`src/rtl/spi_master_if.sv`:
```
// Host command/read-back handshake plus the four-wire SPI pins of spi_master.
// The master modport is the controller's view; slave is the host/peripheral side.
interface spi_master_if;
    logic       cmd_valid;
    logic       cmd_ready;
    logic [1:0] cmd_op;
    logic [7:0] cmd_data;
    logic       rd_valid;
    logic [7:0] rd_data;
    logic       busy;
    logic       SS_n;
    logic       MOSI;
    logic       MISO;

    modport master (
        input  cmd_valid, cmd_op, cmd_data, MISO,
        output cmd_ready, rd_valid, rd_data, busy, SS_n, MOSI
    );

    modport slave (
        output cmd_valid, cmd_op, cmd_data, MISO,
        input  cmd_ready, rd_valid, rd_data, busy, SS_n, MOSI
    );
endinterface

```
`src/rtl/spi_master.sv`:
```
// Single-clock SPI master: serialises an 11-bit command frame after a lead cycle,
// optionally turns around and receives one byte, then holds SS_n high for GAP cycles.
module spi_master #(
    parameter int unsigned RD_LAT = 1,
    parameter int unsigned GAP    = 2
) (
    input  logic          clk,
    input  logic          rst,
    spi_master_if.master  bus
);

    localparam int unsigned CNT_W = 4;
    localparam logic [CNT_W-1:0] SHIFT_LAST = CNT_W'(10);
    localparam logic [CNT_W-1:0] RECV_LAST  = CNT_W'(7);
    localparam logic [CNT_W-1:0] TURN_LAST  = CNT_W'(RD_LAT - 1);
    localparam logic [CNT_W-1:0] GAP_LAST   = CNT_W'(GAP - 1);

    typedef enum logic [2:0] {IDLE, LEAD, SHIFT, TURN, RECV, GAP_ST} state_t;

    state_t           state_q, state_d;
    logic [CNT_W-1:0] cnt_q, cnt_d;
    logic [1:0]       op_q;
    logic [7:0]       data_q;
    logic             ss_n_q, ss_n_d;
    logic             mosi_q, mosi_d;
    logic             rd_valid_q, rd_valid_d;
    logic [7:0]       rx_sr_q;
    logic [7:0]       rd_data_q;
    logic [10:0]      frame;
    logic             cmd_ready_c;
    logic             accept;

    // Handshake is combinational so a request can be taken on the first edge out of reset.
    assign cmd_ready_c = (state_q == IDLE) & ~rst;
    assign accept      = bus.cmd_valid & cmd_ready_c;
    assign frame       = {op_q[1], op_q, data_q};

    assign bus.cmd_ready = cmd_ready_c;
    assign bus.busy      = (state_q != IDLE) & ~rst;
    assign bus.SS_n      = ss_n_q;
    assign bus.MOSI      = mosi_q;
    assign bus.rd_valid  = rd_valid_q;
    assign bus.rd_data   = rd_data_q;

    // State, counter and pin registers; pins are decoded from the next state.
    always_ff @(posedge clk) begin
        if (rst) begin
            state_q    <= IDLE;
            cnt_q      <= '0;
            ss_n_q     <= 1'b1;
            mosi_q     <= 1'b0;
            rd_valid_q <= 1'b0;
        end else begin
            state_q    <= state_d;
            cnt_q      <= cnt_d;
            ss_n_q     <= ss_n_d;
            mosi_q     <= mosi_d;
            rd_valid_q <= rd_valid_d;
        end
    end

    // Next-state, per-state cycle counter and registered pin values.
    always_comb begin
        state_d    = state_q;
        cnt_d      = cnt_q + CNT_W'(1);
        rd_valid_d = 1'b0;
        case (state_q)
            IDLE: begin
                cnt_d = '0;
                if (accept) state_d = LEAD;
            end
            LEAD: begin
                cnt_d   = '0;
                state_d = SHIFT;
            end
            SHIFT: begin
                if (cnt_q == SHIFT_LAST) begin
                    cnt_d = '0;
                    if (op_q != 2'b11)    state_d = GAP_ST;
                    else if (RD_LAT == 0) state_d = RECV;
                    else                  state_d = TURN;
                end
            end
            TURN: begin
                if (cnt_q == TURN_LAST) begin
                    cnt_d   = '0;
                    state_d = RECV;
                end
            end
            RECV: begin
                if (cnt_q == RECV_LAST) begin
                    cnt_d      = '0;
                    state_d    = GAP_ST;
                    rd_valid_d = 1'b1;
                end
            end
            GAP_ST: begin
                if (cnt_q == GAP_LAST) begin
                    cnt_d   = '0;
                    state_d = IDLE;
                end
            end
            default: begin
                cnt_d   = '0;
                state_d = IDLE;
            end
        endcase
        ss_n_d = !(state_d inside {LEAD, SHIFT, TURN, RECV});
        mosi_d = (state_d == SHIFT) ? frame[SHIFT_LAST - cnt_d] : 1'b0;
    end

    // Command capture and MSB-first receive shifter.
    always_ff @(posedge clk) begin
        if (rst) begin
            op_q      <= 2'b00;
            data_q    <= 8'h00;
            rx_sr_q   <= 8'h00;
            rd_data_q <= 8'h00;
        end else begin
            if (accept) begin
                op_q   <= bus.cmd_op;
                data_q <= bus.cmd_data;
            end
            if (state_q == RECV) rx_sr_q   <= {rx_sr_q[6:0], bus.MISO};
            if (rd_valid_d)      rd_data_q <= {rx_sr_q[6:0], bus.MISO};
        end
    end

endmodule

```
`src/flat_wrapper.sv`:
```
// flat-port wrapper written by rule: the top's interface ports become plain ports
module spi_master_flat 
#(
    parameter int unsigned RD_LAT = 1,
    parameter int unsigned GAP    = 2
)
  (clk, rst, bus_cmd_valid, bus_cmd_op, bus_cmd_data, bus_MISO, bus_cmd_ready, bus_rd_valid, bus_rd_data, bus_busy, bus_SS_n, bus_MOSI);
  spi_master_if bus_i ();
  input  logic clk;
  input  logic rst;
  input wire logic [$bits(bus_i.cmd_valid)-1:0] bus_cmd_valid;
  input wire logic [$bits(bus_i.cmd_op)-1:0] bus_cmd_op;
  input wire logic [$bits(bus_i.cmd_data)-1:0] bus_cmd_data;
  input wire logic [$bits(bus_i.MISO)-1:0] bus_MISO;
  output wire logic [$bits(bus_i.cmd_ready)-1:0] bus_cmd_ready;
  output wire logic [$bits(bus_i.rd_valid)-1:0] bus_rd_valid;
  output wire logic [$bits(bus_i.rd_data)-1:0] bus_rd_data;
  output wire logic [$bits(bus_i.busy)-1:0] bus_busy;
  output wire logic [$bits(bus_i.SS_n)-1:0] bus_SS_n;
  output wire logic [$bits(bus_i.MOSI)-1:0] bus_MOSI;
  assign bus_i.cmd_valid = bus_cmd_valid;
  assign bus_i.cmd_op = bus_cmd_op;
  assign bus_i.cmd_data = bus_cmd_data;
  assign bus_i.MISO = bus_MISO;
  assign bus_cmd_ready = bus_i.cmd_ready;
  assign bus_rd_valid = bus_i.rd_valid;
  assign bus_rd_data = bus_i.rd_data;
  assign bus_busy = bus_i.busy;
  assign bus_SS_n = bus_i.SS_n;
  assign bus_MOSI = bus_i.MOSI;
  spi_master #(.RD_LAT(RD_LAT), .GAP(GAP)) u_core (.clk(clk), .rst(rst), .bus(bus_i));
endmodule
```
`config.mk`:
```
export PLATFORM = asap7
export DESIGN_NAME = spi_master_flat
export DESIGN_NICKNAME = d
export VERILOG_FILES = /design/src/rtl/spi_master_if.sv /design/src/rtl/spi_master.sv /design/src/flat_wrapper.sv
export SDC_FILE = /design/constraint.sdc
export NUM_CORES = 1
export LEC_CHECK = 0
export ABC_AREA = 1
export BUFFER_PORTS_ARGS = -buffer_cell BUFx2_ASAP7_75t_R
export CORE_MARGIN = 2
export CORE_UTILIZATION = 45
export CORNER = BC
export CTS_CLUSTER_DIAMETER = 25
export DETAILED_ROUTE_END_ITERATION = 7
export PLACE_DENSITY = 0.67
export SLEW_MARGIN = 20
export SYNTH_ARGS = -nofsm -noshare
export SYNTH_HDL_FRONTEND = slang
export SYNTH_SLANG_ARGS = --single-unit
```
`constraint.sdc`:
```
# times in ps, capacitances in fF
create_clock -name clk -period 410 [get_ports clk]
set_input_delay 82 -clock clk [delete_from_list [all_inputs] [get_ports clk]]
set_output_delay 82 -clock clk [all_outputs]
set_load 1 [all_outputs]
```
==> run summary, run 1 <==
result of the run -> completed
worst-skew pair later-pin latency -> 39 ps
cell leakage power -> 0.0205 uW
critical path capture point type -> output pin
number of rows created at floorplan -> 29
worst slack on hold paths -> 36.6 ps
Slew headroom -> 76.5%
routability cong. -> 0.556
IO buf count -> 26
netlist area before placement -> 28.8 sq um
worst slack after detailed placement -> 152 ps
residual antenna-violating net count after detailed routing -> 0
Hold-fix buffers, CTS -> 0
number of clock sinks -> 35
Clock Tree Root -> BUFx2
Setup Buffers After CTS -> 0
xor/xnor cell area share of the yosys netlist -> 2.28%
most common cell type on the critical path -> BUFx2
number of instances in the synthesized netlist -> 244
Setup Skew -> 3.48 ps
share of cells above drive strength 1 -> 26.2%
minimum clock period -> 253 ps
post-cts repair resize count -> 0
data required time at the worst endpoint -> 328 ps
detailed placement HPWL -> 390 microns
Finished Cell Area -> 32.8 sq um
first-pass GRT wire length -> 824 microns
clock tree from TritonCTS -> built
setup slack on the worst flop-to-flop path -> 158 ps
adder and majority gate portion of the synthesized area -> 0%
Inserted Clock Buffers -> 5
maximum capacitance violations -> 0
final standard cell count with taps included and fillers excluded -> 329
number of iterations in the first detailed-routing pass -> 2
FILL cells -> 358
die width -> 12.0 microns
Worst-Margin Slew -> 75.1 ps
placed insts -> 321
Via Count -> 1895
critical path peak fanout -> 8
top-count cell post-synth -> INVx1
total die area -> 144 sq um
critical setup path kind -> in2out
remaining design rule violation count -> 0
library cell occupying the most area in the post-synthesis netlist -> DFFHQNx1
area growth from synthesis to layout -> 13.8%
synthesized flop and latch total -> 35
fin crit share -> 61.8%
Initial Utilization -> 46.4%
M4 wirelength from detailed routing -> 38 microns
total track usage -> 4.26%
Top Ports -> 27
Primary FF master, synth -> DFFHQNx1
IR Drop Worst-Case VDD -> 2.10 mV
GR Overflow Total -> 0
proportion of netlist area held by the largest area contributor -> 35.4%
maximum number of pins on one net before global-route repair -> 26
dominant combinational cell family by area after synthesis -> simple AND/OR/NAND/NOR gates
# diodes -> 0
most common library cells after synthesis -> INVx1 (42), DFFHQNx1 (35), NOR2x1 (32), NAND2x1 (24), AO21x1 (17)
Hold Vio Cnt, Final -> 0
nets@finish -> 284
routed length on M2 -> 219 microns
RSZ-0062 raised after global routing -> no
Post-Route WL -> 492 microns
Max stage delay cell, worst path -> AND4x2
share of synthesized registers carrying an async set or reset -> 0%
H-Tree Level Count -> 2
average wire per standard cell -> 1.50 microns
sequential element share of the synthesized area -> 35.4%
iteration-0 DRC count of the detailed router -> 35
WL M3 -> 215 microns
slowest stage delay, CP -> 30 ps
share of the synthesized area in compound gates (AO/OA/AOI/OAI) -> 20.5%
Simple-Gate Fraction of Synth Area -> 31.5%
Hold/Removal Path Class -> reg2reg
Yosys warning count -> 1
upper clock frequency limit -> 3.95 GHz
Die Height -> 12.0 microns
aggregate negative setup slack -> 0 ps
ordered cell list for the critical path -> BUFx2 > INVx1 > AND4x2 > BUFx2
fin worst setup slack -> 157 ps
Post-Synthesis Mean Instance Area -> 0.118 sq um
clock-pin transition on the worst setup and hold timing paths -> 25 ps
core region area -> 62.2 sq um
post-synth cell types -> 25
Synthesized Nets -> 258
via count normalized by instance count -> 5.76
kind of start point of the critical path -> primary input
final count of pins violating max slew -> 0
main area contributors after synthesis -> DFFHQNx1 (35%), NOR2x1 (9.7%), NAND2x1 (7.3%), INVx1 (6.4%), AO21x1 (5.2%)
instance area at placement -> 31.7 sq um
setup violators final -> 0
Clock Path Buffers -> 2
Cell Pwr Density -> 8540 nW/um^2
data arrival at the endpoint of the critical path -> 171 ps
via count of the first global-routing pass -> 1785
state kept, by name (all words and copies together), names as in the netlist:
signal,count
u_core.bus.SS_n,1
u_core.bus.rd_valid,1
u_core.data_q,8
u_core.state_q,3
u_core.rx_sr_q,7
u_core.op_q,2
u_core.bus.MOSI,1
u_core.cnt_q,4
u_core.bus.rd_data,8
worst paths after layout:
path	cells after the start	to	start
setup / recovery	4	bus_cmd_ready	rst
hold / removal	1	u_core.rx_sr_q[6]	u_core.rx_sr_q[6]
setup reg to reg	6	u_core.bus.SS_n	u_core.state_q[0]
hold reg to reg	1	u_core.rx_sr_q[6]	u_core.rx_sr_q[6]
stage by stage:
stage	utilization (%)	total power, uW
after floorplan	-	167
after global placement	51.0	172
after detailed placement	51.0	172
after CTS	52.8	281
after global routing	52.8	287
final	52.8	280
layer usage:
metal	GRT usage, %	share of wire (%)	vias to the layer above
M1	-	-	817
M2	9.75	45	982
M3	7.53	44	76
M4	2.05	7.7	20
M5	1.55	3.5	0
M6	0	0	0
M7	0	0	-
worst max-delay path: cells and delay by family:
kind          cells  cell delay [ps]
simple gates      1               30
buf+inv           3               57
report_power, final:
part	internal, uW	switching [uW]
registers	133	3.73
clock network	68.2	45.4
logic	13.2	16.3
cell usage in the layout (no fill, tap or decap), types with 3 or more instances in the layout:
| cell | netlist | layout |
|---|---|---|
| NOR3x1 | 5 | 5 |
| DFFHQNx1 | 35 | 35 |
| NOR2x1 | 32 | 32 |
| AND2x2 | 8 | 8 |
| NOR2x2 | 3 | 3 |
| AOI21x1 | 12 | 12 |
| NAND2x1 | 24 | 24 |
| INVx2 | 3 | 3 |
| INVx1 | 42 | 42 |
| BUFx2 | 5 | 32 |
| AND3x1 | 15 | 15 |
| OA21x2 | 14 | 14 |
| XOR2x2 | 3 | 3 |
| AO22x1 | 6 | 6 |
| AO21x1 | 17 | 17 |
| OAI21x1 | 7 | 7 |
cells by family (layout without fill, tap and decap cells):
logic type	count (synthesis)	in the layout
AOI/OAI and AO/OA	56	56
xor gates and xnor gates	4	4
buffers and inverters	55	82
DFF	35	35
and+or+nand+nor	94	94
layout make-up:
class,count,area [sq um],area share [%]
Multi-Input combinational cell,154,15.7,47.7
Sequential cell,35,10.2,31.1
Inverter,47,2.17,6.62
Timing Repair Buffer,27,1.98,6.04
Tap cell,58,1.69,5.15
Clock buffer,8,1.11,3.38
(Power assumes the default switching activity.)
==> run 2, diff against run 1 <==
--- a/config.mk
+++ b/config.mk
@@ -5,14 +5,14 @@
 export SDC_FILE = /design/constraint.sdc
 export NUM_CORES = 1
 export LEC_CHECK = 0
-export ABC_AREA = 1
+export ABC_AREA = 0
 export BUFFER_PORTS_ARGS = -buffer_cell BUFx2_ASAP7_75t_R
 export CORE_MARGIN = 2
 export CORE_UTILIZATION = 45
 export CORNER = BC
 export CTS_CLUSTER_DIAMETER = 25
 export DETAILED_ROUTE_END_ITERATION = 7
-export PLACE_DENSITY = 0.67
+export PLACE_DENSITY = 0.7
 export SLEW_MARGIN = 20
 export SYNTH_ARGS = -nofsm -noshare
 export SYNTH_HDL_FRONTEND = slang
==> constraint.sdc (replaced) <==
# times in ps, capacitances in fF
create_clock -name clk -period 210 [get_ports clk]
set_input_delay 42 -clock clk [delete_from_list [all_inputs] [get_ports clk]]
set_output_delay 42 -clock clk [all_outputs]
set_load 1 [all_outputs]
==> run summary, run 2 <==
final count of pins violating max slew -> 0
RSZ-0062 raised after global routing -> yes
Top Ports -> 27
Post-Route WL -> 465 microns
Sequential Area -> 10.2 sq um
Slew headroom -> 81.6%
number of rows created at floorplan -> 27
nets@finish -> 261
number of clock sinks -> 35
Die Height -> 11.7 microns
WL M3 -> 221 microns
library cell occupying the most area in the post-synthesis netlist -> DFFHQNx1
Max stage delay cell, worst path -> DFFHQNx1
slowest stage delay, CP -> 49 ps
worst slack after detailed placement -> -5.29 ps
final standard cell count with taps included and fillers excluded -> 302
maximum capacitance violations -> 0
top library cells by usage in the layout, fill and taps aside -> DFFHQNx1 (32), BUFx2 (31), BUFx3 (25)
detailed placement HPWL -> 369 microns
setup violators final -> 1
dominant delay contributor by cell family on the critical path -> compound AO/OA/AOI/OAI gates
remaining design rule violation count -> 0
synthesized flop and latch total -> 35
netlist area before placement -> 26.6 sq um
routed length on M2 -> 192 microns
Clock Tree Root -> BUFx2
upper clock frequency limit -> 4.76 GHz
Post-Synthesis Mean Instance Area -> 0.133 sq um
Primary FF master, synth -> DFFHQNx1
Via Count -> 1809
number of iterations in the first detailed-routing pass -> 4
kind of start point of the critical path -> flop
result of the run -> finished with violations
critical path capture point type -> flop
most common library cells after synthesis -> DFFHQNx1 (35), INVx1 (23), OA211x2 (22), NAND2x1 (19)
H-Tree Level Count -> 2
number of instances in the synthesized netlist -> 200
fin crit share -> 100%
proportion of netlist area held by the largest area contributor -> 38.4%
worst-skew pair later-pin latency -> 39 ps
IO buf count -> 26
failing checks -> setup timing
overall power after layout -> 524 uW
Inserted Clock Buffers -> 5
Initial Utilization -> 47.9%
placed insts -> 293
clock-pin transition on the worst setup and hold timing paths -> 27 ps
ordered cell list for the critical path -> INVx1 > OR4x1 > AOI221x1 > BUFx3 > AND4x2 > OA21x2 > OA31x2
data arrival at the endpoint of the critical path -> 242 ps
FILL cells -> 305
minimum clock period -> 210 ps
fin worst setup slack -> -0.217 ps
Worst-Margin Slew -> 58.7 ps
aggregate negative setup slack -> -0.217 ps
Cell Pwr Density -> 16200 nW/um^2
share of cells above drive strength 1 -> 52.4%
cell leakage power -> 0.0224 uW
routing usage on M4 -> 1.67%
most common cell after layout, fill and taps aside -> DFFHQNx1
IR Drop Worst-Case VDD -> 3.35 mV
GR Overflow Total -> 0
total die area -> 137 sq um
via count normalized by instance count -> 5.99
routability cong. -> 0.516
iteration-0 DRC count of the detailed router -> 29
M4 wirelength from detailed routing -> 38 microns
clock tree from TritonCTS -> built
M3 demand-to-capacity share in global routing -> 8.30%
core region area -> 55.5 sq um
post-synth cell types -> 36
Setup Skew -> 3.12 ps
residual antenna-violating net count after detailed routing -> 0
maximum number of pins on one net before global-route repair -> 21
first-pass GRT wire length -> 752 microns
footprint of the multi-input gates -> 14.0 sq um
sequential element share of the synthesized area -> 38.4%
Synthesized Nets -> 214
die width -> 11.7 microns
post-route core utilization -> 58.3%
Clock Path Buffers -> 2
# diodes -> 0
share of synthesized registers carrying an async set or reset -> 0%
top-count cell post-synth -> DFFHQNx1
critical path peak fanout -> 6
total track usage -> 4.23%
main area contributors after synthesis -> DFFHQNx1 (38%), OA211x2 (9.6%), NAND2x1 (6.3%), OAI21x1 (6.1%), OA21x2 (5.4%)
global-route M2 utilization -> 9.32%
Hold/Removal Path Class -> in2reg
area growth from synthesis to layout -> 21.7%
total buffers and inverters traversed by the critical path -> 2
average wire per standard cell -> 1.54 microns
Hold Vio Cnt, Final -> 0
Yosys warning count -> 1
data required time at the worst endpoint -> 242 ps
GRT Max-Usage Layer -> M2
critical setup path kind -> reg2reg
via count of the first global-routing pass -> 1679
## run 2: layer usage
layer  part of all wire [%]  vias up
M7                        0        -
M6                        0        0
M5                      2.6        0
M4                      8.2       22
M3                       48       80
M2                       41      936
M1                        -      771
## run 2: kinds of logic after synthesis
logic type	count (synthesis)	share of synthesized area [%]
compound gates	58	25.4
simple gates	63	24.4
xor+xnor	4	2.41
flops	35	38.4
buf+inv	40	9.43
## run 2: area by class of cell
type	instances	area share, %
sequential	35	31.7
multi-input combinational	125	43.3
clock buffer	6	1.85
clock inverter	2	0.541
inverter	26	3.79
timing repair buffer	54	14.0
tap	54	4.87
## run 2: per-stage QoR
stage | cell area, sq um | hold WS, ps
6_report | 32.4 | 14.4
5_1_grt | 32.4 | 11.0
4_1_cts | 32.2 | 13.9
3_5_place_dp | 31.3 | 46.3
3_3_place_gp | 31.3 | 46.1
2_1_floorplan | 26.6 | 45.0
## run 2: final timing paths
| check | startpoint | endpoint | slack [ps] | cells past startpoint |
|---|---|---|---|---|
| hold reg to reg | u_core.data_q[6] | u_core.data_q[6] | 47 | 2 |
| setup / recovery | u_core.cnt_q[0] | u_core.bus.MOSI | -0.2 | 7 |
| hold / removal | bus_cmd_data[6] | u_core.data_q[6] | 14 | 2 |
| setup reg to reg | u_core.cnt_q[0] | u_core.bus.MOSI | -0.2 | 7 |
## run 2: timing repair
action / CTS / global route
hold buffers: 0 / 0
gates resized for setup: 1 / 2
pin swaps: 5 / 9
setup buffers: 1 / 0
setup endpoints to repair: 2 / 2
## run 2: where the power goes
part	switching [uW]	total, uW	internal (uW)
registers	10.6	276	266
logic	36.3	80.7	44.3
clock network	95.7	167	71.3
## run 2: worst register-to-register path, stage delays in order, from the launching register on
cell and delay, ps:
DFFHQNx1 49, INVx1 11, OR4x1 32, AOI221x1 30, BUFx3 24, AND4x2 24, OA21x2 16, OA31x2 18
==> run 3, diff against run 2 <==
--- a/config.mk
+++ b/config.mk
@@ -5,14 +5,14 @@
 export SDC_FILE = /design/constraint.sdc
 export NUM_CORES = 1
 export LEC_CHECK = 0
-export ABC_AREA = 0
+export ABC_AREA = 1
 export BUFFER_PORTS_ARGS = -buffer_cell BUFx2_ASAP7_75t_R
 export CORE_MARGIN = 2
 export CORE_UTILIZATION = 45
 export CORNER = BC
 export CTS_CLUSTER_DIAMETER = 25
 export DETAILED_ROUTE_END_ITERATION = 7
-export PLACE_DENSITY = 0.7
+export PLACE_DENSITY = 0.69
 export SLEW_MARGIN = 20
 export SYNTH_ARGS = -nofsm -noshare
 export SYNTH_HDL_FRONTEND = slang
==> run summary, run 3 (synthesis gave the netlist of run 1 again) <==
GRT Max-Usage Layer -> M2
Max stage delay cell, worst path -> DFFHQNx2
Worst-Margin Slew -> 56.5 ps
number of rows created at floorplan -> 29
Setup Skew -> 4.62 ps
average wire per standard cell -> 1.42 microns
IO buf count -> 26
iteration-0 DRC count of the detailed router -> 35
final count of pins violating max slew -> 0
detailed placement HPWL -> 415 microns
data arrival at the endpoint of the critical path -> 242 ps
routing usage on M4 -> 1.81%
cell leakage power -> 0.0259 uW
H-Tree Level Count -> 2
most common cell after layout, fill and taps aside -> INVx1
most common cell type on the critical path -> AOI21x1
startpoint of the lowest-slack register-to-register path -> u_core.state_q[2]
via count normalized by instance count -> 5.54
critical setup path kind -> reg2reg
RSZ-0062 raised after global routing -> yes
critical hold path startpoint -> bus_cmd_op[0]
placed insts -> 352
worst-skew pair later-pin latency -> 40 ps
GR Overflow Total -> 0
critical path peak fanout -> 4
setup slack on the worst flop-to-flop path -> -2 ps
number of cells traversed by the worst register-to-register path -> 11
minimum clock period -> 212 ps
Clock Tree Root -> BUFx2
Slew headroom -> 82.3%
top library cells by usage in the layout, fill and taps aside -> INVx1 (40), NOR2x1 (32), DFFHQNx1 (32)
maximum capacitance violations -> 0
Via Count -> 2012
total track usage -> 4.36%
Initial Utilization -> 46.4%
clock tree from TritonCTS -> built
dominant delay contributor by cell family on the critical path -> flip-flops
ordered cell list for the critical path -> BUFx6f > NOR2x2 > INVx4 > NAND2x2 > NAND2x1 > AOI21x1 > NAND2x1 > XOR2x1 > AOI21x1 > OAI21x1 > AOI21x1
Finished Cell Area -> 36.2 sq um
slowest stage delay, CP -> 51 ps
critical path capture point type -> flop
setup violators final -> 1
total die area -> 144 sq um
remaining design rule violation count -> 0
routability cong. -> 0.573
global-route M2 utilization -> 9.71%
Hold Vio Cnt, Final -> 0
hold-critical path depth -> 2
number of clock sinks -> 35
IR Drop Worst-Case VDD -> 3.90 mV
die width -> 12.0 microns
M3 demand-to-capacity share in global routing -> 8.33%
number of iterations in the first detailed-routing pass -> 2
first-pass GRT wire length -> 840 microns
area growth from synthesis to layout -> 25.5%
Hold-fix buffers, CTS -> 0
end point of the worst hold path -> u_core.op_q[0]
data required time at the worst endpoint -> 240 ps
upper clock frequency limit -> 4.72 GHz
result of the run -> finished with violations
share of cells above drive strength 1 -> 36.7%
fin crit share -> 101%
nets@finish -> 318
Clock Path Buffers -> 2
Cell Pwr Density -> 14900 nW/um^2
maximum number of pins on one net before global-route repair -> 29
final standard cell count with taps included and fillers excluded -> 363
Inserted Clock Buffers -> 5
residual antenna-violating net count after detailed routing -> 0
core region area -> 62.2 sq um
instance area at placement -> 34.6 sq um
Top Ports -> 27
Hold/Removal Path Class -> in2reg
overall power after layout -> 539 uW
kind of start point of the critical path -> flop
failing checks -> setup timing
Post-Route WL -> 514 microns
# diodes -> 0
via count of the first global-routing pass -> 1935
clock-pin transition on the worst setup and hold timing paths -> 28 ps
Die Height -> 12.0 microns
total buffers and inverters traversed by the critical path -> 2
reg2reg end -> u_core.bus.MOSI
fin worst setup slack -> -1.70 ps
==> run 3: through the flow <==
stage | hold slack (ps) | utilization, % | worst slack (ps) | TNS, ps
4_1_cts | 12.5 | 57.4 | -2.07 | -2.07
5_1_grt | 10.6 | 58.2 | -8.59 | -8.59
2_1_floorplan | 34.3 | - | -8.25 | -8.25
3_5_place_dp | 35.7 | 55.7 | -4.60 | -4.60
3_3_place_gp | 35.2 | 55.7 | -2.28 | -2.28
6_report | 13.2 | 58.2 | -1.70 | -1.70
==> run 3: worst reg2reg max path, delay by kind of cell (launching register included) <==
| family | cells | stage delay, ps |
|---|---|---|
| flip-flops | 1 | 51 |
| AND/OR/NAND/NOR | 4 | 53 |
| buffers and inverters | 2 | 25 |
| XOR/XNOR | 1 | 21 |
| AO/OA/AOI/OAI | 4 | 51 |
==> run 3: report_power, final <==
part	total [uW]	switching, uW	internal (uW)
clock	205	94.6	111
combinational	67.0	35.3	31.7
sequential	266	5.47	261
==> run 3: final cells by class <==
class | count | area [sq um]
fill | 354 | 26.0
multi-input combinational | 154 | 15.8
sequential | 35 | 10.2
timing repair buffer | 61 | 5.25
inverter | 47 | 2.20
tap | 58 | 1.69
clock buffer | 7 | 0.919
clock inverter | 1 | 0.102
==> run 3: worst max path at each step <==
stage / start / to / slack (ps) / depth (start not counted)
3_5_place_dp: u_core.cnt_q[0] / u_core.bus.MOSI / -5 / 11
5_1_grt: u_core.state_q[1] / u_core.bus.MOSI / -9 / 11
3_3_place_gp: u_core.state_q[2] / u_core.bus.MOSI / -2 / 10
2_1_floorplan: u_core.state_q[1] / u_core.bus.MOSI / -8 / 10
6_report: u_core.state_q[2] / u_core.bus.MOSI / -2 / 11
4_1_cts: u_core.state_q[2] / u_core.bus.MOSI / -2 / 10
==> run 3: repair_timing <==
| item | CTS | global route |
|---|---|---|
| resized for setup | 0 | 4 |
| pin swaps | 1 | 6 |
| setup buffers | 0 | 3 |
| setup endpoints to repair | 1 | 2 |
==> run 3: metal layers <==
layer / wire length [microns] / share of wire [%]
M2: 216 / 42
M3: 241 / 47
M4: 39 / 7.6
M5: 15 / 2.9
M6: 0 / 0
M7: 0 / 0
